Note: the PDK is modified. The flow below ran on IHP SG13G2 with a modified .lib file, in which the cells' delays, pin capacitances and power were randomly rescaled. The results are therefore not those of the original IHP SG13G2. The other PDK files (.lef, .gds, wire RC) are unchanged.

## src/rtl/note_env_ctrl.sv

```systemverilog
// Note-lifecycle sequencer: gates and clears the phase accumulator, runs a linear
// attack/release envelope, and scales each synth sample around PWM mid-scale.
module note_env_ctrl #(
    parameter int DATA_W = 12,
    parameter int ENV_W  = 12,
    parameter int STEP_W = 12
) (
    input  logic              clk,
    input  logic              rst,
    input  logic              synth_reset,
    input  logic              note_start,
    input  logic              note_release,
    input  logic              note_reset,
    input  logic [STEP_W-1:0] attack_step,
    input  logic [STEP_W-1:0] release_step,
    input  logic [DATA_W-1:0] sample_in,
    input  logic              sample_in_valid,
    output logic [DATA_W-1:0] sample_out,
    output logic              sample_out_valid,
    output logic              accum_en,
    output logic              accum_clear,
    output logic [ENV_W-1:0]  env_level,
    output logic              note_active,
    output logic              note_finished,
    output logic [2:0]        state_dbg
);

    typedef enum logic [2:0] {
        S_IDLE    = 3'd0,
        S_ATTACK  = 3'd1,
        S_SUSTAIN = 3'd2,
        S_RELEASE = 3'd3,
        S_DONE    = 3'd4
    } state_t;

    localparam int SUM_W  = ((ENV_W > STEP_W) ? ENV_W : STEP_W) + 1;
    localparam int PROD_W = DATA_W + ENV_W + 2;

    localparam logic [ENV_W-1:0]  ENV_MAX = {ENV_W{1'b1}};
    localparam logic [DATA_W-1:0] MID     = {1'b1, {(DATA_W-1){1'b0}}};
    localparam logic [DATA_W-1:0] CODE_MAX = {DATA_W{1'b1}};
    localparam logic signed [PROD_W-1:0] MID_S = {{(PROD_W-DATA_W){1'b0}}, MID};
    localparam logic signed [PROD_W-1:0] CODE_MAX_S = {{(PROD_W-DATA_W){1'b0}}, CODE_MAX};

    state_t            state, state_next;
    logic [ENV_W-1:0]  env_next;
    logic              finished_next;
    logic              clear_next;
    logic              in_note;

    logic [SUM_W-1:0]  env_ext;
    logic [SUM_W-1:0]  atk_ext;
    logic [SUM_W-1:0]  rel_ext;
    logic [SUM_W-1:0]  atk_sum;
    logic [SUM_W-1:0]  rel_diff;

    // Valid/ready: there is no back-pressure. sample_in_valid marks a sample
    // accepted this cycle; sample_out_valid marks the scaled result exactly one
    // cycle later and must be consumed on that cycle.

    always_ff @(posedge clk) begin
        if (rst) begin
            state         <= S_IDLE;
            env_level     <= '0;
            note_finished <= 1'b0;
            accum_clear   <= 1'b0;
        end else begin
            state         <= state_next;
            env_level     <= env_next;
            note_finished <= finished_next;
            accum_clear   <= clear_next;
        end
    end

    always_comb begin
        in_note  = (state == S_ATTACK) || (state == S_SUSTAIN) || (state == S_RELEASE);
        env_ext  = SUM_W'(env_level);
        atk_ext  = SUM_W'(attack_step);
        rel_ext  = SUM_W'(release_step);
        atk_sum  = env_ext + atk_ext;
        rel_diff = env_ext - rel_ext;
    end

    // Only the highest-priority strobe that actually acts is honoured; the
    // envelope advances only on accepted samples when no strobe acted.
    always_comb begin
        state_next    = state;
        env_next      = env_level;
        finished_next = note_finished;
        clear_next    = 1'b0;
        if (synth_reset || note_reset) begin
            state_next    = S_IDLE;
            env_next      = '0;
            finished_next = 1'b0;
            clear_next    = 1'b1;
        end else if (note_start) begin
            state_next    = S_ATTACK;
            finished_next = 1'b0;
            if (!in_note) begin
                env_next   = '0;
                clear_next = 1'b1;
            end
        end else if (note_release && ((state == S_ATTACK) || (state == S_SUSTAIN))) begin
            state_next = S_RELEASE;
        end else if (sample_in_valid) begin
            case (state)
                S_ATTACK: begin
                    if (atk_sum >= SUM_W'(ENV_MAX)) begin
                        env_next   = ENV_MAX;
                        state_next = S_SUSTAIN;
                    end else begin
                        env_next = atk_sum[ENV_W-1:0];
                    end
                end
                S_RELEASE: begin
                    if (env_ext <= rel_ext) begin
                        env_next      = '0;
                        state_next    = S_DONE;
                        finished_next = 1'b1;
                    end else begin
                        env_next = rel_diff[ENV_W-1:0];
                    end
                end
                default: ;
            endcase
        end
    end

    always_comb begin
        accum_en    = (state == S_ATTACK) || (state == S_SUSTAIN) || (state == S_RELEASE);
        note_active = accum_en;
        state_dbg   = state;
    end

    logic signed [DATA_W:0]   diff;
    logic signed [PROD_W-1:0] diff_ext;
    logic signed [PROD_W-1:0] env_s;
    logic signed [PROD_W-1:0] prod;
    logic signed [PROD_W-1:0] shifted;
    logic signed [PROD_W-1:0] scaled_sum;
    logic [DATA_W-1:0]        scaled;
    logic [DATA_W-1:0]        sample_next;

    // Scaling uses the envelope as it stands before this cycle's update; the
    // arithmetic shift floors negative offsets toward the bottom rail.
    always_comb begin
        diff       = $signed({1'b0, sample_in}) - $signed({1'b0, MID});
        diff_ext   = {{(PROD_W-DATA_W-1){diff[DATA_W]}}, diff};
        env_s      = {{(PROD_W-ENV_W){1'b0}}, env_level};
        prod       = diff_ext * env_s;
        shifted    = prod >>> ENV_W;
        scaled_sum = MID_S + shifted;
        if (scaled_sum < 0) begin
            scaled = '0;
        end else if (scaled_sum > CODE_MAX_S) begin
            scaled = CODE_MAX;
        end else begin
            scaled = scaled_sum[DATA_W-1:0];
        end

        if (!in_note || (env_level == '0)) begin
            sample_next = MID;
        end else if (env_level == ENV_MAX) begin
            sample_next = sample_in;
        end else begin
            sample_next = scaled;
        end
    end

    always_ff @(posedge clk) begin
        if (rst || synth_reset) begin
            sample_out       <= MID;
            sample_out_valid <= 1'b0;
        end else begin
            sample_out       <= sample_next;
            sample_out_valid <= sample_in_valid;
        end
    end

endmodule

```

## config.mk

```make
export PLATFORM = ihp-sg13g2
export DESIGN_NAME = note_env_ctrl
export DESIGN_NICKNAME = d
export VERILOG_FILES = /design/src/rtl/note_env_ctrl.sv
export SDC_FILE = /design/constraint.sdc
export NUM_CORES = 1
export LEC_CHECK = 0
export BUFFER_PORTS_ARGS = -buffer_cell sg13g2_buf_2
export CORE_MARGIN = 20
export CORE_UTILIZATION = 39
export CTS_BUF_LIST = sg13g2_buf_8
export DETAILED_ROUTE_END_ITERATION = 7
export LIB_FILES = /design/modified/sg13g2_stdcell_typ_1p20V_25C.lib
export PLACE_DENSITY = 0.65
export SLEW_MARGIN = 20
export SYNTH_ARGS = -nofsm -noshare
export SYNTH_HDL_FRONTEND = slang
export SYNTH_SLANG_ARGS = --single-unit
```

## constraint.sdc

```tcl
create_clock -name clk -period 5.5 [get_ports clk]
set_input_delay 0.275 -clock clk [delete_from_list [all_inputs] [get_ports clk]]
set_output_delay 0.275 -clock clk [all_outputs]
set_load 0.05 [all_outputs]
```

## ihp-sg13g2_excerpts/config.mk

```make
# Excerpt of ihp-sg13g2/config.mk
# A value set with ?= is a default, which the design's own settings replace.
export DONT_USE_CELLS += \
sg13g2_lgcp_1 \
sg13g2_sighold \
sg13g2_slgcp_1 \
sg13g2_dfrbp_2
export IO_PLACER_V ?= Metal2
export IO_PLACER_H ?= Metal3
export CORE_MARGIN ?= 17.5
export PLACE_DENSITY ?= 0.65
export MIN_ROUTING_LAYER    ?= Metal2
export MAX_ROUTING_LAYER    ?= Metal5
```

## ihp-sg13g2_excerpts/tech.lef

```lef
# Excerpt of ihp-sg13g2/lef/sg13g2_tech.lef
LAYER Metal1
  TYPE ROUTING ;
  DIRECTION HORIZONTAL ;
  PITCH 0.42 ;
  WIDTH 0.16 ;
END Metal1
LAYER Metal2
  TYPE ROUTING ;
  DIRECTION VERTICAL ;
  PITCH 0.48 ;
  WIDTH 0.20 ;
END Metal2
LAYER Metal3
  TYPE ROUTING ;
  DIRECTION HORIZONTAL ;
  PITCH 0.42 ;
  WIDTH 0.20 ;
END Metal3
LAYER Metal4
  TYPE ROUTING ;
  DIRECTION VERTICAL ;
  PITCH 0.48 ;
  WIDTH 0.20 ;
END Metal4
LAYER Metal5
  TYPE ROUTING ;
  DIRECTION HORIZONTAL ;
  PITCH 0.42 ;
  WIDTH 0.20 ;
END Metal5
# Excerpt of ihp-sg13g2/lef/sg13g2_stdcell.lef
SITE CoreSite
  CLASS CORE ;
  SIZE 0.48 BY 3.78 ;
END CoreSite
```

## ihp-sg13g2_excerpts/setRC.tcl

```tcl
# Excerpt of ihp-sg13g2/setRC.tcl
# Resistance in kohm and capacitance in pF, per um of wire. Final timing uses extracted values instead.
set_layer_rc -layer Metal2 -resistance 2.53519E-03 -capacitance 1.69121E-04
set_layer_rc -layer Metal3 -resistance 1.54329E-03 -capacitance 1.82832E-04
set_layer_rc -layer Metal4 -resistance 6.31424E-04 -capacitance 1.66454E-04
set_layer_rc -layer Metal5 -resistance 6.84051E-04 -capacitance 8.57431E-05
set_wire_rc -signal -resistance 2.07259E-03 -capacitance 1.73072E-04
set_wire_rc -clock -resistance 2.48603E-03 -capacitance 1.44812E-04
```

## ihp-sg13g2_excerpts/modified/cells.lib

```liberty
/* Modified .lib (not the original IHP SG13G2 values) */
/* Excerpt of the modified library that the flow read. It holds, for a selection of cell families,
   the type with the most instances after synthesis of the first run. Some cells of the worst setup
   path after layout of the first run are included. Delay tables are given for some arcs of that
   path, cut to the rows and columns near its slews and loads. Where several tables fit an arc's
   edges, the slowest sets its delay; tables that set no delay on this path are left out. Further
   tables are examples, with their first few index points only. Everything else is left out. */
/* /design/modified/sg13g2_stdcell_typ_1p20V_25C.lib (modified) */
library (sg13g2_stdcell_typ_1p20V_25C) {
  delay_model : table_lookup;
  capacitive_load_unit (1,pf);
  leakage_power_unit : "1pW";
  time_unit : "1ns";
  voltage_unit : "1V";
  nom_voltage : 1.2;
  power_lut_template (POWER_7x7ds1) {
    variable_1 : input_transition_time;
    variable_2 : total_output_net_capacitance;
  }
  lu_table_template (TIMING_DELAY_7x7ds1) {
    variable_1 : input_net_transition;
    variable_2 : total_output_net_capacitance;
  }
  cell (sg13g2_a21oi_1) {
    area : 9.072;
    cell_leakage_power : 100.74;
    pin (Y) {
      direction : "output";
      function : "!((A1*A2)+B1)";
    }
    pin (A1) {
      direction : "input";
      capacitance : 0.00304406;
      rise_capacitance : 0.00301578;
      fall_capacitance : 0.00307234;
    }
    pin (A2) {
      direction : "input";
      capacitance : 0.00307998;
      rise_capacitance : 0.00312678;
      fall_capacitance : 0.00303319;
    }
    pin (B1) {
      direction : "input";
      capacitance : 0.00290707;
      rise_capacitance : 0.00297829;
      fall_capacitance : 0.00283587;
    }
  }
  cell (sg13g2_a22oi_1) {
    area : 10.8486;
    pin (Y) {
      direction : "output";
      function : "!((A1*A2)+(B1*B2))";
      timing () {
        related_pin : "B1";
        timing_sense : negative_unate;
        timing_type : combinational;
        when : "(A1 * !A2)";
        cell_fall (TIMING_DELAY_7x7ds1) {
          index_1 ("0.0186, 0.0966");
          index_2 ("0.001, 0.0234, 0.039");
          values ( \
            "0.0306458, 0.103368, 0.153225", \
            "0.0507576, 0.132425, 0.182862" \
          );
        }
      }
    }
    pin (A1) {
      direction : "input";
      capacitance : 0.00313465;
      rise_capacitance : 0.00311138;
      fall_capacitance : 0.00315792;
    }
    pin (A2) {
      direction : "input";
      capacitance : 0.00312665;
      rise_capacitance : 0.00317853;
      fall_capacitance : 0.00307477;
    }
    pin (B1) {
      direction : "input";
      capacitance : 0.00306825;
      rise_capacitance : 0.0032068;
      fall_capacitance : 0.00292971;
    }
    pin (B2) {
      direction : "input";
      capacitance : 0.00304554;
      rise_capacitance : 0.00310958;
      fall_capacitance : 0.00298152;
    }
  }
  cell (sg13g2_and2_1) {
    area : 9.072;
    cell_leakage_power : 93.5748;
    pin (X) {
      direction : "output";
      function : "(A*B)";
    }
    pin (A) {
      direction : "input";
      capacitance : 0.00355958;
      rise_capacitance : 0.00356212;
      fall_capacitance : 0.00355704;
    }
    pin (B) {
      direction : "input";
      capacitance : 0.00355057;
      rise_capacitance : 0.0036253;
      fall_capacitance : 0.00347584;
    }
  }
  cell (sg13g2_and3_1) {
    area : 12.7008;
    pin (X) {
      direction : "output";
      function : "(A*B*C)";
      timing () {
        related_pin : "B";
        timing_sense : positive_unate;
        timing_type : combinational;
        cell_fall (TIMING_DELAY_7x7ds1) {
          index_1 ("0.0966, 0.174, 0.3294");
          index_2 ("0.001, 0.0234, 0.039");
          values ( \
            "0.109673, 0.172471, 0.210226", \
            "0.135636, 0.20026, 0.238076", \
            "0.172808, 0.241488, 0.279445" \
          );
        }
      }
    }
    pin (A) {
      direction : "input";
      capacitance : 0.00355001;
      rise_capacitance : 0.00354004;
      fall_capacitance : 0.00355996;
    }
    pin (B) {
      direction : "input";
      capacitance : 0.00352017;
      rise_capacitance : 0.00357914;
      fall_capacitance : 0.00346121;
    }
    pin (C) {
      direction : "input";
      capacitance : 0.00353147;
      rise_capacitance : 0.00360725;
      fall_capacitance : 0.00345569;
    }
  }
  cell (sg13g2_buf_1) {
    area : 7.2576;
    cell_leakage_power : 93.7694;
    pin (X) {
      direction : "output";
      function : "A";
      timing () {
        related_pin : "A";
        timing_sense : positive_unate;
        timing_type : combinational;
        cell_fall (TIMING_DELAY_7x7ds1) {
          index_1 ("0.174, 0.3294, 0.6408");
          index_2 ("0.001, 0.0234");
          values ( \
            "0.127559, 0.197791", \
            "0.160597, 0.235453", \
            "0.204091, 0.287099" \
          );
        }
      }
    }
    pin (A) {
      direction : "input";
      capacitance : 0.00341772;
      rise_capacitance : 0.00346202;
      fall_capacitance : 0.00337342;
    }
  }
  cell (sg13g2_dfrbpq_1) {
    area : 48.9888;
    cell_leakage_power : 551.357;
    pin (Q) {
      direction : "output";
      function : "IQ";
      timing () {
        related_pin : "CLK";
        timing_sense : non_unate;
        timing_type : rising_edge;
        cell_rise (TIMING_DELAY_7x7ds1) {
          index_1 ("0.0186, 0.0966");
          index_2 ("0.039, 0.0648, 0.108");
          values ( \
            "0.336387, 0.427662, 0.579481", \
            "0.38498, 0.4758, 0.627719" \
          );
        }
      }
    }
    pin (CLK) {
      direction : "input";
      capacitance : 0.0034898;
      rise_capacitance : 0.00374138;
      fall_capacitance : 0.00319628;
    }
    pin (D) {
      direction : "input";
      capacitance : 0.00178872;
      rise_capacitance : 0.00177601;
      fall_capacitance : 0.00180145;
    }
    pin (RESET_B) {
      direction : "input";
      capacitance : 0.00640919;
      rise_capacitance : 0.0064217;
      fall_capacitance : 0.00639876;
    }
    ff (IQ,IQN) {
      clear : "RESET_B'";
      clocked_on : "CLK";
      next_state : "D";
    }
  }
  cell (sg13g2_inv_1) {
    area : 5.4432;
    cell_leakage_power : 77.4939;
    pin (Y) {
      direction : "output";
      function : "!(A)";
      timing () {
        related_pin : "A";
        timing_sense : negative_unate;
        timing_type : combinational;
        cell_rise (TIMING_DELAY_7x7ds1) {
          index_1 ("0.0186, 0.0966");
          index_2 ("0.001, 0.0234, 0.039");
          values ( \
            "0.0178913, 0.0738603, 0.111479", \
            "0.0346551, 0.11082, 0.149938" \
          );
        }
      }
    }
    pin (A) {
      direction : "input";
      capacitance : 0.00387106;
      rise_capacitance : 0.00394092;
      fall_capacitance : 0.00380121;
    }
  }
  cell (sg13g2_mux2_1) {
    area : 18.144;
    cell_leakage_power : 221.705;
    pin (X) {
      direction : "output";
      function : "(!S*A0)+(S*A1)";
      timing () {
        related_pin : "A0";
        timing_sense : positive_unate;
        timing_type : combinational;
        cell_rise (TIMING_DELAY_7x7ds1) {
          index_1 ("0.0186, 0.0966");
          index_2 ("0.001, 0.0234, 0.039");
          values ( \
            "0.093315, 0.176728, 0.229158", \
            "0.135262, 0.219067, 0.271612" \
          );
        }
      }
    }
    pin (A0) {
      direction : "input";
      capacitance : 0.00311422;
      rise_capacitance : 0.00316177;
      fall_capacitance : 0.00306665;
    }
    pin (A1) {
      direction : "input";
      capacitance : 0.00323076;
      rise_capacitance : 0.00327813;
      fall_capacitance : 0.0031834;
    }
    pin (S) {
      direction : "input";
      capacitance : 0.00565635;
      rise_capacitance : 0.00570818;
      fall_capacitance : 0.00560451;
    }
  }
  cell (sg13g2_nand2_1) {
    area : 7.2576;
    cell_leakage_power : 56.8719;
    pin (Y) {
      direction : "output";
      function : "!(A*B)";
      internal_power () {
        related_pin : "B";
        rise_power (POWER_7x7ds1) {
          index_1 ("0.0186, 0.0966, 0.174");
          index_2 ("0.001, 0.0234");
          values ( \
            "0.00189897, 0.0020426", \
            "0.00175046, 0.00191008", \
            "0.00186371, 0.00185004" \
          );
        }
      }
    }
    pin (A) {
      direction : "input";
      capacitance : 0.0040403;
      rise_capacitance : 0.0040987;
      fall_capacitance : 0.00398191;
    }
    pin (B) {
      direction : "input";
      capacitance : 0.00416937;
      rise_capacitance : 0.00433444;
      fall_capacitance : 0.00400428;
    }
  }
  cell (sg13g2_nand4_1) {
    area : 10.8864;
    pin (Y) {
      direction : "output";
      function : "!(A*B*C*D)";
      timing () {
        related_pin : "D";
        timing_sense : negative_unate;
        timing_type : combinational;
        cell_fall (TIMING_DELAY_7x7ds1) {
          index_1 ("0.174, 0.3294, 0.6408");
          index_2 ("0.001, 0.0234, 0.039");
          values ( \
            "0.1771, 0.43881, 0.611638", \
            "0.213486, 0.495621, 0.672794", \
            "0.262688, 0.591328, 0.780641" \
          );
        }
      }
    }
    pin (A) {
      direction : "input";
      capacitance : 0.00401944;
      rise_capacitance : 0.00406346;
      fall_capacitance : 0.00397541;
    }
    pin (B) {
      direction : "input";
      capacitance : 0.00421448;
      rise_capacitance : 0.00434977;
      fall_capacitance : 0.00407917;
    }
    pin (C) {
      direction : "input";
      capacitance : 0.0042407;
      rise_capacitance : 0.00439379;
      fall_capacitance : 0.00408761;
    }
    pin (D) {
      direction : "input";
      capacitance : 0.00419908;
      rise_capacitance : 0.00436978;
      fall_capacitance : 0.00402839;
    }
  }
  cell (sg13g2_nor2_1) {
    area : 7.2576;
    cell_leakage_power : 53.071;
    pin (Y) {
      direction : "output";
      function : "!(A+B)";
    }
    pin (A) {
      direction : "input";
      capacitance : 0.00346638;
      rise_capacitance : 0.00343389;
      fall_capacitance : 0.00349887;
    }
    pin (B) {
      direction : "input";
      capacitance : 0.00332773;
      rise_capacitance : 0.00341176;
      fall_capacitance : 0.00324369;
    }
  }
  cell (sg13g2_nor2b_1) {
    area : 9.072;
    pin (Y) {
      direction : "output";
      function : "!(A+!B_N)";
      timing () {
        related_pin : "B_N";
        timing_sense : positive_unate;
        timing_type : combinational;
        cell_rise (TIMING_DELAY_7x7ds1) {
          index_1 ("0.0186, 0.0966, 0.174");
          index_2 ("0.001, 0.0234");
          values ( \
            "0.0740473, 0.209295", \
            "0.108592, 0.244095", \
            "0.130799, 0.266488" \
          );
        }
      }
    }
    pin (A) {
      direction : "input";
      capacitance : 0.00333277;
      rise_capacitance : 0.00341701;
      fall_capacitance : 0.00324852;
    }
    pin (B_N) {
      direction : "input";
      capacitance : 0.00258316;
      rise_capacitance : 0.00261759;
      fall_capacitance : 0.00254874;
    }
  }
  cell (sg13g2_o21ai_1) {
    area : 9.072;
    cell_leakage_power : 122.841;
    pin (Y) {
      direction : "output";
      function : "!((A1+A2)*B1)";
      timing () {
        related_pin : "B1";
        timing_sense : negative_unate;
        timing_type : combinational;
        when : "(!A1 * A2)";
        cell_rise (TIMING_DELAY_7x7ds1) {
          index_1 ("0.0966, 0.174");
          index_2 ("0.001, 0.0234");
          values ( \
            "0.0609902, 0.179652", \
            "0.076265, 0.223809" \
          );
        }
      }
      internal_power () {
        related_pin : "B1";
        rise_power (POWER_7x7ds1) {
          index_1 ("0.0186, 0.0966");
          index_2 ("0.001, 0.0234");
          values ( \
            "0.00170888, 0.00222709", \
            "0.00155412, 0.00198893" \
          );
        }
      }
    }
    pin (A1) {
      direction : "input";
      capacitance : 0.00461902;
      rise_capacitance : 0.00474593;
      fall_capacitance : 0.00449212;
    }
    pin (A2) {
      direction : "input";
      capacitance : 0.00457662;
      rise_capacitance : 0.00483273;
      fall_capacitance : 0.00432051;
    }
    pin (B1) {
      direction : "input";
      capacitance : 0.00439719;
      rise_capacitance : 0.00452048;
      fall_capacitance : 0.00427391;
    }
  }
  cell (sg13g2_or2_1) {
    area : 9.072;
    cell_leakage_power : 79.2775;
    pin (X) {
      direction : "output";
      function : "(A+B)";
      timing () {
        related_pin : "A";
        timing_sense : positive_unate;
        timing_type : combinational;
        cell_fall (TIMING_DELAY_7x7ds1) {
          index_1 ("0.0186, 0.0966");
          index_2 ("0.001, 0.0234, 0.039");
          values ( \
            "0.125183, 0.212458, 0.261095", \
            "0.164819, 0.253203, 0.301884" \
          );
        }
      }
    }
    pin (A) {
      direction : "input";
      capacitance : 0.00261688;
      rise_capacitance : 0.00260686;
      fall_capacitance : 0.00262688;
    }
    pin (B) {
      direction : "input";
      capacitance : 0.00243495;
      rise_capacitance : 0.0024899;
      fall_capacitance : 0.00237999;
    }
  }
  cell (sg13g2_tiehi) {
    area : 7.2576;
    cell_leakage_power : 44.7109;
    pin (L_HI) {
      direction : "output";
      function : "1";
    }
  }
  cell (sg13g2_xnor2_1) {
    area : 14.5152;
    cell_leakage_power : 134.389;
    pin (Y) {
      direction : "output";
      function : "!(A^B)";
      timing () {
        related_pin : "B";
        timing_sense : non_unate;
        timing_type : combinational;
        cell_fall (TIMING_DELAY_7x7ds1) {
          index_1 ("0.174, 0.3294, 0.6408");
          index_2 ("0.0234, 0.039");
          values ( \
            "0.266087, 0.354353", \
            "0.332838, 0.43189", \
            "0.436331, 0.558434" \
          );
        }
      }
      internal_power () {
        related_pin : "B";
        rise_power (POWER_7x7ds1) {
          index_1 ("0.0186, 0.0966");
          index_2 ("0.001, 0.0234");
          values ( \
            "0.00556826, 0.00554512", \
            "0.00533223, 0.00544258" \
          );
        }
      }
    }
    pin (A) {
      direction : "input";
      capacitance : 0.00652128;
      rise_capacitance : 0.00655978;
      fall_capacitance : 0.00648278;
    }
    pin (B) {
      direction : "input";
      capacitance : 0.00590244;
      rise_capacitance : 0.00592715;
      fall_capacitance : 0.00587773;
    }
  }
}
```

Results with the modified .lib:
* Cells and area after synthesis of the first run, for the excerpt's cell types *
instances and area
  library cell                   count  total area (µm²)
  nand2_1                        251    1821.7
  xnor2_1                        205    2975.6
  o21ai_1                        178    1614.8
  nor2_1                         132    958.0
  a21oi_1                        120    1088.6
  buf_1                          65     471.7
  a22oi_1                        52     564.1
  inv_1                          51     277.6
  nand4_1                        39     424.6
  dfrbpq_1                       30     1469.7
  and2_1                         29     263.1
  or2_1                          27     244.9
  nor2b_1                        26     235.9
  and3_1                         13     165.1
  mux2_1                         3      54.4
  tiehi                          1      7.3
  types not in the excerpt (14)  311    3750.4
  all cells                      1533   16387.5

* Cell delays on the worst setup path of the routed design of the first run *
Loads are pin plus wire capacitance. Wire resistance can move a delay away from a plain table lookup.

launch
  path kind = register to register
  clock arrival at the launching flip-flop = 0.2531 ns

arcs
  library cell  arc       edge in and out  wire delay to the input (ns)  input transition (ns)  fanout  load (pF)  arc delay (ns)  arrival at the output (ns)
  dfrbpq_1      CLK -> Q  rise -> rise     0.0000                        0.0336                 8       0.0461     0.3704          0.6235
  buf_2         A -> X    rise -> rise     0.0004                        0.2431                 8       0.0470     0.2513          0.8752
  nand2_2       A -> Y    rise -> fall     0.0011                        0.1264                 3       0.0157     0.1331          1.0094
  xor2_1        A -> X    fall -> rise     0.0000                        0.1020                 2       0.0142     0.2202          1.2297
  xnor2_1       B -> Y    rise -> fall     0.0001                        0.1862                 4       0.0290     0.3031          1.5329
  o21ai_1       A2 -> Y   fall -> rise     0.0006                        0.2540                 3       0.0170     0.3224          1.8560
  nand4_1       A -> Y    rise -> fall     0.0002                        0.2744                 1       0.0069     0.2489          2.1051
  buf_1         A -> X    fall -> fall     0.0001                        0.2024                 2       0.0109     0.1649          2.2701
  nand3_1       C -> Y    fall -> rise     0.0001                        0.0568                 3       0.0155     0.1292          2.3995
  nand3b_1      C -> Y    rise -> fall     0.0001                        0.1720                 4       0.0186     0.3076          2.7072
  and3_1        B -> X    fall -> fall     0.0003                        0.2696                 1       0.0051     0.1707          2.8781
  o21ai_1       A1 -> Y   fall -> rise     0.0000                        0.0367                 3       0.0156     0.2147          3.0928
  nand3_1       B -> Y    rise -> fall     0.0002                        0.2257                 2       0.0096     0.2364          3.3294
  nand3_1       C -> Y    fall -> rise     0.0001                        0.1756                 1       0.0039     0.1289          3.4584
  a22oi_1       B1 -> Y   rise -> fall     0.0000                        0.0910                 2       0.0100     0.0818          3.5403
  or2_1         A -> X    fall -> fall     0.0001                        0.0931                 3       0.0185     0.2319          3.7723
  o21ai_1       B1 -> Y   fall -> rise     0.0004                        0.1002                 3       0.0187     0.1562          3.9289
  nand4_1       D -> Y    rise -> fall     0.0003                        0.2590                 1       0.0048     0.2436          4.1729
  buf_2         A -> X    fall -> fall     0.0000                        0.1474                 3       0.0184     0.1659          4.3388
  nand4_1       B -> Y    fall -> rise     0.0003                        0.0526                 2       0.0121     0.1095          4.4486
  nand3_1       B -> Y    rise -> fall     0.0001                        0.1049                 1       0.0080     0.1772          4.6260
  xnor2_1       A -> Y    fall -> fall     0.0001                        0.1357                 1       0.0051     0.1774          4.8035
  o21ai_1       A2 -> Y   fall -> rise     0.0000                        0.0768                 1       0.0036     0.1211          4.9247
  nor2b_1       B_N -> Y  rise -> rise     0.0000                        0.1008                 1       0.0035     0.1248          5.0495

end of the path
  arrival time = 5.0496 ns
  required time = 5.5779 ns
  path slack = 0.5284 ns

Results with the modified .lib:
==> metrics.md, run 1 <==
| Metric | Value |
|---|---|
| Hold WS | 0.160 ns |
| Setup TNS | 0 ns |
| Gp weighted congestion | 0.525 |
| Crit Reg-Reg Endpoint | sample_out[9]$_SDFF_PP0_ |
| Status | completed |
| Synth cell types | 30 |
| Yosys warns | 1 |
| Placed cells | roughly 1,600 |
| Final Instance Area | 17,300 um^2 |
| Data required time of the worst path | 5.58 ns |
| P&R area growth vs syn | 5.39% |
| Tot Pwr | 0.705 mW |
| Leak | 1180 nW |
| Pwr/cell area | 40.8 nW/um^2 |
| Peak Freq | 201 MHz |
| IO Pins | 75 |
| WL/cell | 23.6 um |
| Post-Syn Area per Cell | about 11 um^2 |
| TritonCTS clock tree | built |
| Worst Path Max Fanout | 8 |
| DR vias/cell | around 6.3 |
| Buf/Inv on CP | 3 |
| Nets | 1,700 |
| Total congestion overflow | 0 |
| Hold Buf Count CTS | 0 |
| Final Util | 42.2% |
| Vias in the first global route | 9,824 |
| DRT antenna net count | 0 |
| WS Path Type | flip-flop to flip-flop |
| Ant. Diodes | 0 |
| Chip width | roughly 250 um |
| Reg-to-Reg Start | env_level[2]$_SDFFE_PP0P_ |
| CTS Buf Count | 9 |
| Clock root buffer | buf_8 |
| Die Span Y | 245 um |
| Final Skew | 0.0150 ns |
| Vias | 10,500 |
| CP endpoint | sample_out[9]$_SDFF_PP0_ |
| Rows | between 50 and 60 |
| Post-Layout Cell Count | 1,657 |
| Starting DRT DRC Count | 534 |
| Synth Cell Area | 16,400 um^2 |
| Peak supply drop | roughly 2000 uV |
| H-tree Lvls | 3 |
| Worst reg2reg path depth | 23 |
| Placed cell areas | between 15,000 and 20,000 um^2 |
| Initial antenna violation count | 0 |
| Die footprint | 60,000 um^2 |
| Post-synthesis cell count | 1,533 |
| Fraction of layout cells with a size suffix above 1 | under 10% |
| Slew at the pin closest to its max-slew limit | 0.587 ns |
| Sink Count | 30 |
| PortBufs | 74 |
| CORE AREA | a little over 40,000 um^2 |
| Clock latency on the worst-skew pair | 0.27 ns |
| Clk slew on worst S/H paths | 0.04 ns |
| Final hold viol count | 0 |
| Slew Viols, Final | 0 |
| Remaining DRCs | 0 |
| Initial Utilization | 40.0% |
| Register area share after synthesis | 8.97% |
| Place WS | 0.433 ns |
| Crit path from | env_level[2]$_SDFFE_PP0P_ |
| Max-fanout violation count | 0 |
| Final worst slack | 0.528 ns |
| Post-DP HPWL | 32,900 um |
| Startpoint class of the critical path | flip-flop |
| Initial DRT Pass Iterations | 4 |
| RSZ-0062 raised after global routing | false |
| Crit share post-route | 90.4% |
| Period minus WS final | ~5.0 ns |
| CTS Buffer Depth | 2 |
| Tap Count | 0 |
| Global-route wire length before repair | 61,700 um |
| Max transition margin | roughly 77% |
| Seq cells post-synth | 30 |
| Worst path arrival time | 5.05 ns |
| DRT Wirelength | between 30,000 and 40,000 um |
| Slowest stage delay, CP | about 0.37 ns |
| Endpoints failing setup | 0 |
| Maxcap violations | 0 |
| Critical path depth | 23 |
| Top delay family on crit path | simple AND/OR/NAND/NOR gates |
| Worst path slowest cell | dfrbpq_1 |
| Cells along the critical path | buf_2 -> nand2_2 -> xor2_1 -> xnor2_1 -> o21ai_1 -> nand4_1 -> buf_1 -> nand3_1 -> nand3b_1 -> and3_1 -> o21ai_1 -> nand3_1 -> nand3_1 -> a22oi_1 -> or2_1 -> o21ai_1 -> nand4_1 -> buf_2 -> nand4_1 -> nand3_1 -> xnor2_1 -> o21ai_1 -> nor2b_1 |
| HP Class | primary input to flip-flop |
| GRT Total Usage | 8.47% |
| Reg2Reg Setup Slack | 0.53 ns |
| Crit. End Element | flip-flop |
| Largest net degree at the start of global routing | 9 |
## per-layer routing
metal   up-vias  GRT usage [%]  wire (um)  part of all wire [%]
Metal5        -              0         49                  0.13
Metal4        5          0.245       1930                   4.9
Metal3      332           13.4      17200                    44
Metal2     4738           21.1      19900                    51
Metal1     5388              -          -                     -
## where the power goes
part / switching, mW / internal [mW]
sequential: 0.000551 / 0.362
clock: 0.0973 / 0.139
combinational: 0.0725 / 0.0327
## logic make-up after synthesis
group	after synthesis	synth area share [%]
compound gates	401	24.0
xor+xnor	269	23.8
buf+inv	170	9.15
flops	30	8.97
mux	3	0.332
other cells	1	0.0443
simple gates	659	33.7
## cells in the mapped netlist
cell / number / area share (%)
nand3_1: 31 / 1.7
nor3_1: 36 / 2.0
nor2_1: 132 / 5.8
nor4_1: 4 / 0.27
nor2b_1: 26 / 1.4
buf_8: 10 / 1.4
mux2_1: 3 / 0.33
nand2_2: 2 / 0.13
nand2b_1: 43 / 2.4
a22oi_1: 52 / 3.4
and4_1: 6 / 0.53
and2_1: 29 / 1.6
nand4_1: 39 / 2.6
a221oi_1: 11 / 0.97
dfrbpq_1: 30 / 9.0
tiehi: 1 / 0.044
or3_1: 5 / 0.39
inv_1: 51 / 1.7
buf_4: 21 / 1.9
and3_1: 13 / 1.0
xor2_1: 64 / 5.7
a21o_1: 40 / 3.1
a21oi_1: 120 / 6.6
o21ai_1: 178 / 9.9
or2_1: 27 / 1.5
nand2_1: 251 / 11
xnor2_1: 205 / 18
nand3b_1: 15 / 1.2
buf_2: 23 / 1.3
buf_1: 65 / 2.9
## timing repair
action                                  4_1_cts  5_1_grt
resized for setup                             0        1
endpoints found under the setup margin        0        5
setup buffers                                 0        4
## layout by cell type (no fill, tap or decap), types with 5 or more instances in the layout
cell type  instances
a21o_1            40
a21oi_1          120
a221oi_1          11
a22oi_1           52
and2_1            29
and3_1            13
and4_1             6
buf_1            113
buf_2             87
buf_8             11
dfrbpq_1          30
inv_1             53
nand2_1          251
nand2b_1          43
nand3_1           31
nand3b_1          15
nand4_1           39
nor2_1           132
nor2b_1           26
nor3_1            36
o21ai_1          178
or2_1             27
or3_1              5
tiehi             30
xnor2_1          205
xor2_1            64
## state kept, by name (all words and copies together), names as in the netlist
signal / cells
note_finished: 1
sample_out_valid: 1
accum_clear: 1
env_level: 12
sample_out: 12
state_dbg: 3
## final cells by class
type	instances	area, um^2
fill	2752	23700
multi-input combinational	1332	13400
timing repair buffer	203	1670
sequential	30	1470
inverter	51	278
tie	30	218
clock buffer	9	212
clock inverter	2	10.9
## worst min-delay path by stage
| stage | from | to | slack, ns | depth (start not counted) |
|---|---|---|---|---|
| global placement | note_finished$_SDFFE_PP0P_ | note_finished$_SDFFE_PP0P_ | 0.37 | 2 |
| floorplan | rst | accum_clear$_SDFF_PP0_ | 0.33 | 1 |
| finish | rst | accum_clear$_SDFF_PP0_ | 0.16 | 2 |
| detailed placement | note_finished$_SDFFE_PP0P_ | note_finished$_SDFFE_PP0P_ | 0.37 | 2 |
| CTS | rst | accum_clear$_SDFF_PP0_ | 0.13 | 2 |
| global route | rst | accum_clear$_SDFF_PP0_ | 0.13 | 2 |
Note: power is estimated with default switching activity, not from simulation.
==> inputs of run 2 (changes only) <==
--- a/config.mk
+++ b/config.mk
@@ -6,9 +6,11 @@
 export NUM_CORES = 1
 export LEC_CHECK = 0
 export BUFFER_PORTS_ARGS = -buffer_cell sg13g2_buf_2
+export CORE_ASPECT_RATIO = 0.8
 export CORE_MARGIN = 20
 export CORE_UTILIZATION = 39
 export CTS_BUF_LIST = sg13g2_buf_8
+export CTS_CLUSTER_DIAMETER = 80
 export DETAILED_ROUTE_END_ITERATION = 7
 export LIB_FILES = /design/modified/sg13g2_stdcell_typ_1p20V_25C.lib
 export PLACE_DENSITY = 0.65
Results with the modified .lib:
==> run 2 against run 1 <==
  * Cell count is 0.42% lower
  * Highest routed layer unchanged
  * Non-clock buffer count is 7 lower
  * Critical path type unchanged
  * Sequential share of layout area is 0.054 points higher
  * Largest power group unchanged
==> metrics.md, run 2 (synthesized netlist as in run 1, its figures left out) <==
| Metric | Value |
|---|---|
| Status | completed (unchanged) |
| H-tree Lvls | 3 (unchanged) |
| Vias in the first global route | 9,888 (was 9,824) |
| Endpoints failing setup | 0 (unchanged) |
| DR vias/cell | 6.17 (was 6.31) |
| Place WS | 0.597 ns (was 0.433 ns) |
| Crit share post-route | 90.0% (was 90.4%) |
| Initial Utilization | 40.3% (was 40.0%) |
| Global-route wire length before repair | 60,500 um (was 61,700 um) |
| Fraction of layout cells with a size suffix above 1 | 5.33% (was 6.10%) |
| Metal2 Routed Length | 18,200 um (was 19,900 um) |
| Peak Freq | 202 MHz (was 201 MHz) |
| Final hold viol count | 0 (unchanged) |
| Leak | 1170 nW (was 1180 nW) |
| DRT antenna net count | 0 (unchanged) |
| Crit. End Element | flip-flop (unchanged) |
| Post-Layout Cell Count | 1,650 (was 1,657) |
| RSZ-0062 raised after global routing | false (unchanged) |
| Sink Count | 30 (unchanged) |
| Slowest stage delay, CP | 0.39 ns (was 0.37 ns) |
| Rows | 47 (was 53) |
| Clock share of power | 34.0% (was 33.6%) |
| Placed cells | 1,638 (was 1,642) |
| P&R area growth vs syn | 4.73% (was 5.39%) |
| Initial DRT Pass Iterations | 5 (was 4) |
| Final worst slack | 0.548 ns (was 0.528 ns) |
| TritonCTS clock tree | built (unchanged) |
| Worst Path Max Fanout | 8 (unchanged) |
| Nets | 1,693 (was 1,700) |
| Ant. Diodes | 0 (unchanged) |
| Die footprint | 60,100 um^2 (was 60,000 um^2) |
| Vias | 10,200 (was 10,500) |
| Gp weighted congestion | 0.524 (was 0.525) |
| Placed cell areas | 16,900 um^2 (was 17,000 um^2) |
| Net Sw Frac | 24.4% (was 24.2%) |
| Filler Cells Inserted | 2,750 (was 2,752) |
| Final Instance Area | 17,200 um^2 (was 17,300 um^2) |
| Worst path arrival time | 5.04 ns (was 5.05 ns) |
| PortBufs | 74 (unchanged) |
| HP Class | primary input to flip-flop (unchanged) |
| WL Metal4 | 1190 um (was 1930 um) |
| Slew Viols, Final | 0 (unchanged) |
| Post-DP HPWL | 32,500 um (was 32,900 um) |
| Starting DRT DRC Count | 459 (was 534) |
| CORE AREA | 40,700 um^2 (was 41,000 um^2) |
| Die Span Y | 223 um (was 245 um) |
| WL/cell | 23.4 um (was 23.6 um) |
| Part of the power in registers | 51.3% (was 51.5%) |
| Power Internal | 0.533 mW (about the same) |
| Startpoint class of the critical path | flip-flop (unchanged) |
| Most frequent CP cell | xnor2_1 |
| Final Skew | 0.00940 ns (was 0.0150 ns) |
| Pwr/cell area | 41.2 nW/um^2 (was 40.8 nW/um^2) |
| DRT Wirelength | 38,700 um (was 39,100 um) |
| Clock latency on the worst-skew pair | 0.26 ns (was 0.27 ns) |
| Period minus WS final | 4.95 ns (was 4.97 ns) |
| Clk slew on worst S/H paths | 0.04 ns (about the same) |
| Switch Pwr | 0.173 mW (was 0.170 mW) |
| Worst path slowest cell | dfrbpq_1 (unchanged) |
| IO Pins | 75 (unchanged) |
| Post-CTS Resized | 0 (unchanged) |
| Combinational share of power | 14.7% (was 14.9%) |
| Cells along the critical path | buf_1 -> buf_1 -> nand2_1 -> o21ai_1 -> xor2_1 -> xnor2_1 -> xnor2_1 -> xnor2_1 -> xnor2_1 -> xor2_1 -> xnor2_1 -> nand2_1 -> nor2_1 -> o21ai_1 -> nand4_1 -> nand4_1 -> nand3_1 -> xnor2_1 -> o21ai_1 -> nor2b_1 (was buf_2 -> nand2_2 -> xor2_1 -> xnor2_1 -> o21ai_1 -> nand4_1 -> buf_1 -> nand3_1 -> nand3b_1 -> and3_1 -> o21ai_1 -> nand3_1 -> nand3_1 -> a22oi_1 -> or2_1 -> o21ai_1 -> nand4_1 -> buf_2 -> nand4_1 -> nand3_1 -> xnor2_1 -> o21ai_1 -> nor2b_1) |
| Peak supply drop | 4430 uV (was 1970 uV) |
| WS Path Type | flip-flop to flip-flop (unchanged) |
| Chip width | 269 um (was 245 um) |
| Setup TNS | 0 ns (unchanged) |
| Max transition margin | 62.4% (was 76.6%) |
| Most frequent cells in the layout | nand2_1, xnor2_1, o21ai_1 (unchanged) |
| Largest net degree at the start of global routing | 9 (unchanged) |
| Hold Buf Count CTS | 0 (unchanged) |
| Maxcap violations | 0 (unchanged) |
| Slew at the pin closest to its max-slew limit | 0.942 ns (was 0.587 ns) |
| Remaining DRCs | 0 (unchanged) |
| CTS Buffer Depth | 2 (unchanged) |
| Tot Pwr | 0.706 mW (was 0.705 mW) |
| Commonest non-fill, non-tap cell in the layout | nand2_1 (unchanged) |
| Final Util | 42.2% (about the same) |
| GRT Total Usage | 8.22% (was 8.47%) |
| Data required time of the worst path | 5.58 ns (about the same) |
| Metal3 routed WL | 19,200 um (was 17,200 um) |
| Hold WS | 0.175 ns (was 0.160 ns) |
| Total congestion overflow | 0 (unchanged) |
| Tap Count | 0 (unchanged) |
| CTS Buf Count | 9 (unchanged) |
| Initial antenna violation count | 0 (unchanged) |
| Clock root buffer | buf_8 (unchanged) |
| Max-fanout violation count | 0 (unchanged) |
-- run 2: cell count changes in the layout (fill, tap and decap cells not counted) --
cell | before | now
buf_2 | 87 | 77
buf_4 | 1 | 0
buf_1 | 113 | 119
buf_8 | 11 | 9
-- run 2: cell type report --
class                      instances  area [um^2]  share of cell area, %
multi-input combinational       1332        13400                   78.2
timing repair buffer             196         1560                   9.10
sequential                        30         1470                   8.56
inverter                          51          278                   1.62
tie                               30          218                   1.27
clock buffer                       9          212                   1.24
clock inverter                     2         10.9                 0.0634
-- run 2: worst paths after layout --
kind | end | depth (start not counted) | slack (ns) | startpoint
max | sample_out[9]$_SDFF_PP0_ | 20 | 0.55 | env_level[4]$_SDFFE_PP0P_
min | accum_clear$_SDFF_PP0_ | 2 | 0.17 | rst
max reg2reg | sample_out[9]$_SDFF_PP0_ | 20 | 0.55 | env_level[4]$_SDFFE_PP0P_
min reg2reg | note_finished$_SDFFE_PP0P_ | 2 | 0.39 | note_finished$_SDFFE_PP0P_
-- run 2: critical path: cells and delay by family (launching register included) --
| kind | cells | cell delay [ns] |
|---|---|---|
| buffers and inverters | 2 | 0.54 |
| AOI/OAI and AO/OA | 3 | 0.67 |
| xor gates and xnor gates | 8 | 1.90 |
| DFF | 1 | 0.39 |
| and+or+nand+nor | 7 | 1.28 |
-- run 2: repair_timing --
item / CTS / global route
hold endpoints to repair: 0 / 0
endpoints found under the setup margin: 0 / 1
setup buffers: 0 / 1
-- run 2: layer usage --
layer   vias up  track usage (%)  part of all wire [%]
Metal1     5360                -                     -
Metal2     4596             17.7                    47
Metal3      227             15.2                    50
Metal4        4            0.191                   3.1
Metal5        -                0                  0.17
-- run 2: power by group through the flow --
| stage | Sequential (mW) | Combinational (mW) | Clock, mW |
|---|---|---|---|
| 2_1_floorplan | 0.369 | 0.0693 | 0 |
| 3_3_place_gp | 0.367 | 0.100 | 0 |
| 3_5_place_dp | 0.367 | 0.102 | 0 |
| 4_1_cts | 0.362 | 0.102 | 0.246 |
| 5_1_grt | 0.362 | 0.114 | 0.257 |
| 6_report | 0.363 | 0.104 | 0.240 |
==> inputs of run 3 (changes only) <==
--- a/config.mk
+++ b/config.mk
@@ -6,6 +6,9 @@
 export NUM_CORES = 1
 export LEC_CHECK = 0
 export BUFFER_PORTS_ARGS = -buffer_cell sg13g2_buf_2
+export CAP_MARGIN = 20
+export CELL_PAD_IN_SITES_DETAIL_PLACEMENT = 0
+export CELL_PAD_IN_SITES_GLOBAL_PLACEMENT = 1
 export CORE_ASPECT_RATIO = 0.8
 export CORE_MARGIN = 20
 export CORE_UTILIZATION = 39
@@ -13,7 +16,7 @@
 export CTS_CLUSTER_DIAMETER = 80
 export DETAILED_ROUTE_END_ITERATION = 7
 export LIB_FILES = /design/modified/sg13g2_stdcell_typ_1p20V_25C.lib
-export PLACE_DENSITY = 0.65
+export PLACE_DENSITY = 0.81
 export SLEW_MARGIN = 20
 export SYNTH_ARGS = -nofsm -noshare
 export SYNTH_HDL_FRONTEND = slang
Results with the modified .lib:
==> run 3 against run 2 <==
  * Clock power about the same
  * Sequential power about the same
  * Combinational power about the same
  * Critical path type unchanged
  * Largest cell class unchanged
  * Largest power group unchanged
==> metrics.md, run 3 (synthesized netlist as in run 1, its figures left out) <==
| Metric | Value |
|---|---|
| Slew Viols, Final | 0 (unchanged) |
| Ant. Diodes | 0 (unchanged) |
| Peak supply drop | 1400 uV (was 4430 uV) |
| Multi-input gate area | 13,400 um^2 (unchanged) |
| Filler Cells Inserted | 2,723 (was 2,750) |
| Leak | 1170 nW (about the same) |
| Max transition margin | 61.8% (was 62.4%) |
| Top sig layer | Metal5 (unchanged) |
| Top delay family on crit path | XOR/XNOR gates (unchanged) |
| Cells along the critical path | buf_1 -> inv_1 -> nor2_1 -> o21ai_1 -> a21oi_1 -> nor2b_1 -> xnor2_1 -> xnor2_1 -> xor2_1 -> xnor2_1 -> xor2_1 -> xnor2_1 -> nand2_1 -> nor2_1 -> o21ai_1 -> nand4_1 -> nand4_1 -> nand3_1 -> xnor2_1 -> o21ai_1 -> nor2b_1 (was buf_1 -> buf_1 -> nand2_1 -> o21ai_1 -> xor2_1 -> xnor2_1 -> xnor2_1 -> xnor2_1 -> xnor2_1 -> xor2_1 -> xnor2_1 -> nand2_1 -> nor2_1 -> o21ai_1 -> nand4_1 -> nand4_1 -> nand3_1 -> xnor2_1 -> o21ai_1 -> nor2b_1) |
| Largest net degree at the start of global routing | 9 (unchanged) |
| Initial antenna violation count | 0 (unchanged) |
| IO Pins | 75 (unchanged) |
| Crit share post-route | 91.2% (was 90.0%) |
| Commonest non-fill, non-tap cell in the layout | nand2_1 (unchanged) |
| Fraction of layout cells with a size suffix above 1 | 5.65% (was 5.33%) |
| WL/cell | 23.5 um (was 23.4 um) |
| Most frequent cells in the layout | nand2_1, xnor2_1, o21ai_1 (unchanged) |
| DR vias/cell | 6.20 (was 6.17) |
| Final hold viol count | 0 (unchanged) |
| Peak Freq | 199 MHz (was 202 MHz) |
| Vias in the first global route | 9,965 (was 9,888) |
| Period minus WS final | 5.02 ns (was 4.95 ns) |
| Initial DRT Pass Iterations | 5 (unchanged) |
| Metal3 routed WL | 19,100 um (was 19,200 um) |
| Most frequent CP cell | xnor2_1 (unchanged) |
| Worst path arrival time | 5.09 ns (was 5.04 ns) |
| H-tree Lvls | 3 (unchanged) |
| Die Span Y | 223 um (unchanged) |
| Clock latency on the worst-skew pair | 0.26 ns (about the same) |
| GRT Total Usage | 8.26% (was 8.22%) |
| Max-fanout violation count | 0 (unchanged) |
| WL Metal4 | 1250 um (was 1190 um) |
| Total congestion overflow | 0 (unchanged) |
| PortBufs | 74 (unchanged) |
| Place WS | 0.488 ns (was 0.597 ns) |
| Post-Layout Cell Count | 1,647 (was 1,650) |
| Endpoints failing setup | 0 (unchanged) |
| Maxcap violations | 0 (unchanged) |
| Vias | 10,200 (about the same) |
| WS Path Type | flip-flop to flip-flop (unchanged) |
| Buf/Inv on CP | 2 (unchanged) |
| Pwr/cell area | 41.3 nW/um^2 (was 41.2 nW/um^2) |
| Placed cells | 1,633 (was 1,638) |
| Global-route wire length before repair | 60,700 um (was 60,500 um) |
| CORE AREA | 40,700 um^2 (unchanged) |
| Startpoint class of the critical path | flip-flop (unchanged) |
| Chip width | 269 um (unchanged) |
| Gp weighted congestion | 0.516 (was 0.524) |
| Metal2 Routed Length | 18,300 um (was 18,200 um) |
| TritonCTS clock tree | built (unchanged) |
| Clock root buffer | buf_8 (unchanged) |
| Nets | 1,690 (was 1,693) |
| RSZ-0062 raised after global routing | false (unchanged) |
| Final worst slack | 0.483 ns (was 0.548 ns) |
| Tap Count | 0 (unchanged) |
| Initial Utilization | 40.3% (unchanged) |
| Placed cell areas | 16,900 um^2 (about the same) |
| Hold Buf Count CTS | 0 (unchanged) |
| Final Util | 42.2% (about the same) |
| Slew at the pin closest to its max-slew limit | 0.959 ns (was 0.942 ns) |
| Tot Pwr | 0.708 mW (was 0.706 mW) |
| Slowest stage delay, CP | 0.37 ns (was 0.39 ns) |
| Status | completed (unchanged) |
| Final Instance Area | 17,200 um^2 (about the same) |
| Die footprint | 60,100 um^2 (unchanged) |
| DRT Wirelength | 38,700 um (about the same) |
| Setup TNS | 0 ns (unchanged) |
| Final Skew | 0.0132 ns (was 0.00940 ns) |
| Hold WS | 0.169 ns (was 0.175 ns) |
| HP Class | primary input to flip-flop (unchanged) |
| Starting DRT DRC Count | 482 (was 459) |
| P&R area growth vs syn | 4.65% (was 4.73%) |
| Register Area | 1470 um^2 (unchanged) |
| Rows | 47 (unchanged) |
| Worst path slowest cell | dfrbpq_1 (unchanged) |
| CTS Buffer Depth | 2 (unchanged) |
| CTS Buf Count | 9 (unchanged) |
| Clk slew on worst S/H paths | 0.04 ns (about the same) |
| Sink Count | 30 (unchanged) |
| Worst Path Max Fanout | 8 (unchanged) |
| Post-DP HPWL | 32,500 um (about the same) |
| Data required time of the worst path | 5.57 ns (was 5.58 ns) |
| Crit. End Element | flip-flop (unchanged) |
| DRT antenna net count | 0 (unchanged) |
| Remaining DRCs | 0 (unchanged) |
==> run 3: cell types whose count changed in the layout (fill, tap and decap cells not counted), sizes merged <==
cell  previous run  this run
buf            205       202
==> run 3: worst paths after layout <==
check	startpoint	end	slack [ns]	depth (start not counted)
worst max-delay path	env_level[2]$_SDFFE_PP0P_	sample_out[9]$_SDFF_PP0_	0.48	21
worst min register to register	note_finished$_SDFFE_PP0P_	note_finished$_SDFFE_PP0P_	0.40	2
worst max register to register	env_level[2]$_SDFFE_PP0P_	sample_out[9]$_SDFF_PP0_	0.48	21
worst min-delay path	rst	accum_clear$_SDFF_PP0_	0.17	2
==> run 3: worst register-to-register path: stages, from the launching register on <==
cell      delay (ns)
dfrbpq_1        0.37
buf_1           0.31
inv_1           0.23
nor2_1          0.14
o21ai_1         0.10
a21oi_1         0.33
nor2b_1         0.27
xnor2_1         0.17
xnor2_1         0.29
xor2_1          0.23
xnor2_1         0.24
xor2_1          0.24
xnor2_1         0.28
nand2_1         0.14
nor2_1          0.06
o21ai_1         0.25
nand4_1         0.36
nand4_1         0.20
nand3_1         0.19
xnor2_1         0.18
o21ai_1         0.11
nor2b_1         0.12
==> run 3: layer usage <==
| layer | vias to the layer above | global-route usage, % |
|---|---|---|
| Metal5 | - | 0 |
| Metal1 | 5357 | - |
| Metal2 | 4636 | 18.1 |
| Metal3 | 218 | 15.2 |
| Metal4 | 2 | 0 |
==> run 3: final cells by class <==
type	instances	share of cell area (%)
tie cells	30	1.27
clock inverters	2	0.0635
flip-flops and latches	30	8.57
inverters	51	1.62
repair buffers	193	9.03
multi-input cells	1332	78.2
clock buffers	9	1.24
==> run 3: where the power goes <==
part	total (mW)	internal [mW]	switching, mW
Clock	0.241	0.139	0.101
Combinational	0.104	0.0321	0.0719
Sequential	0.363	0.362	0.000511
==> run 3: what timing repair did <==
action	in CTS	in global routing
setup buffers	0	3
setup endpoints to repair	0	1
hold endpoints to repair	0	0
resized for setup	0	1
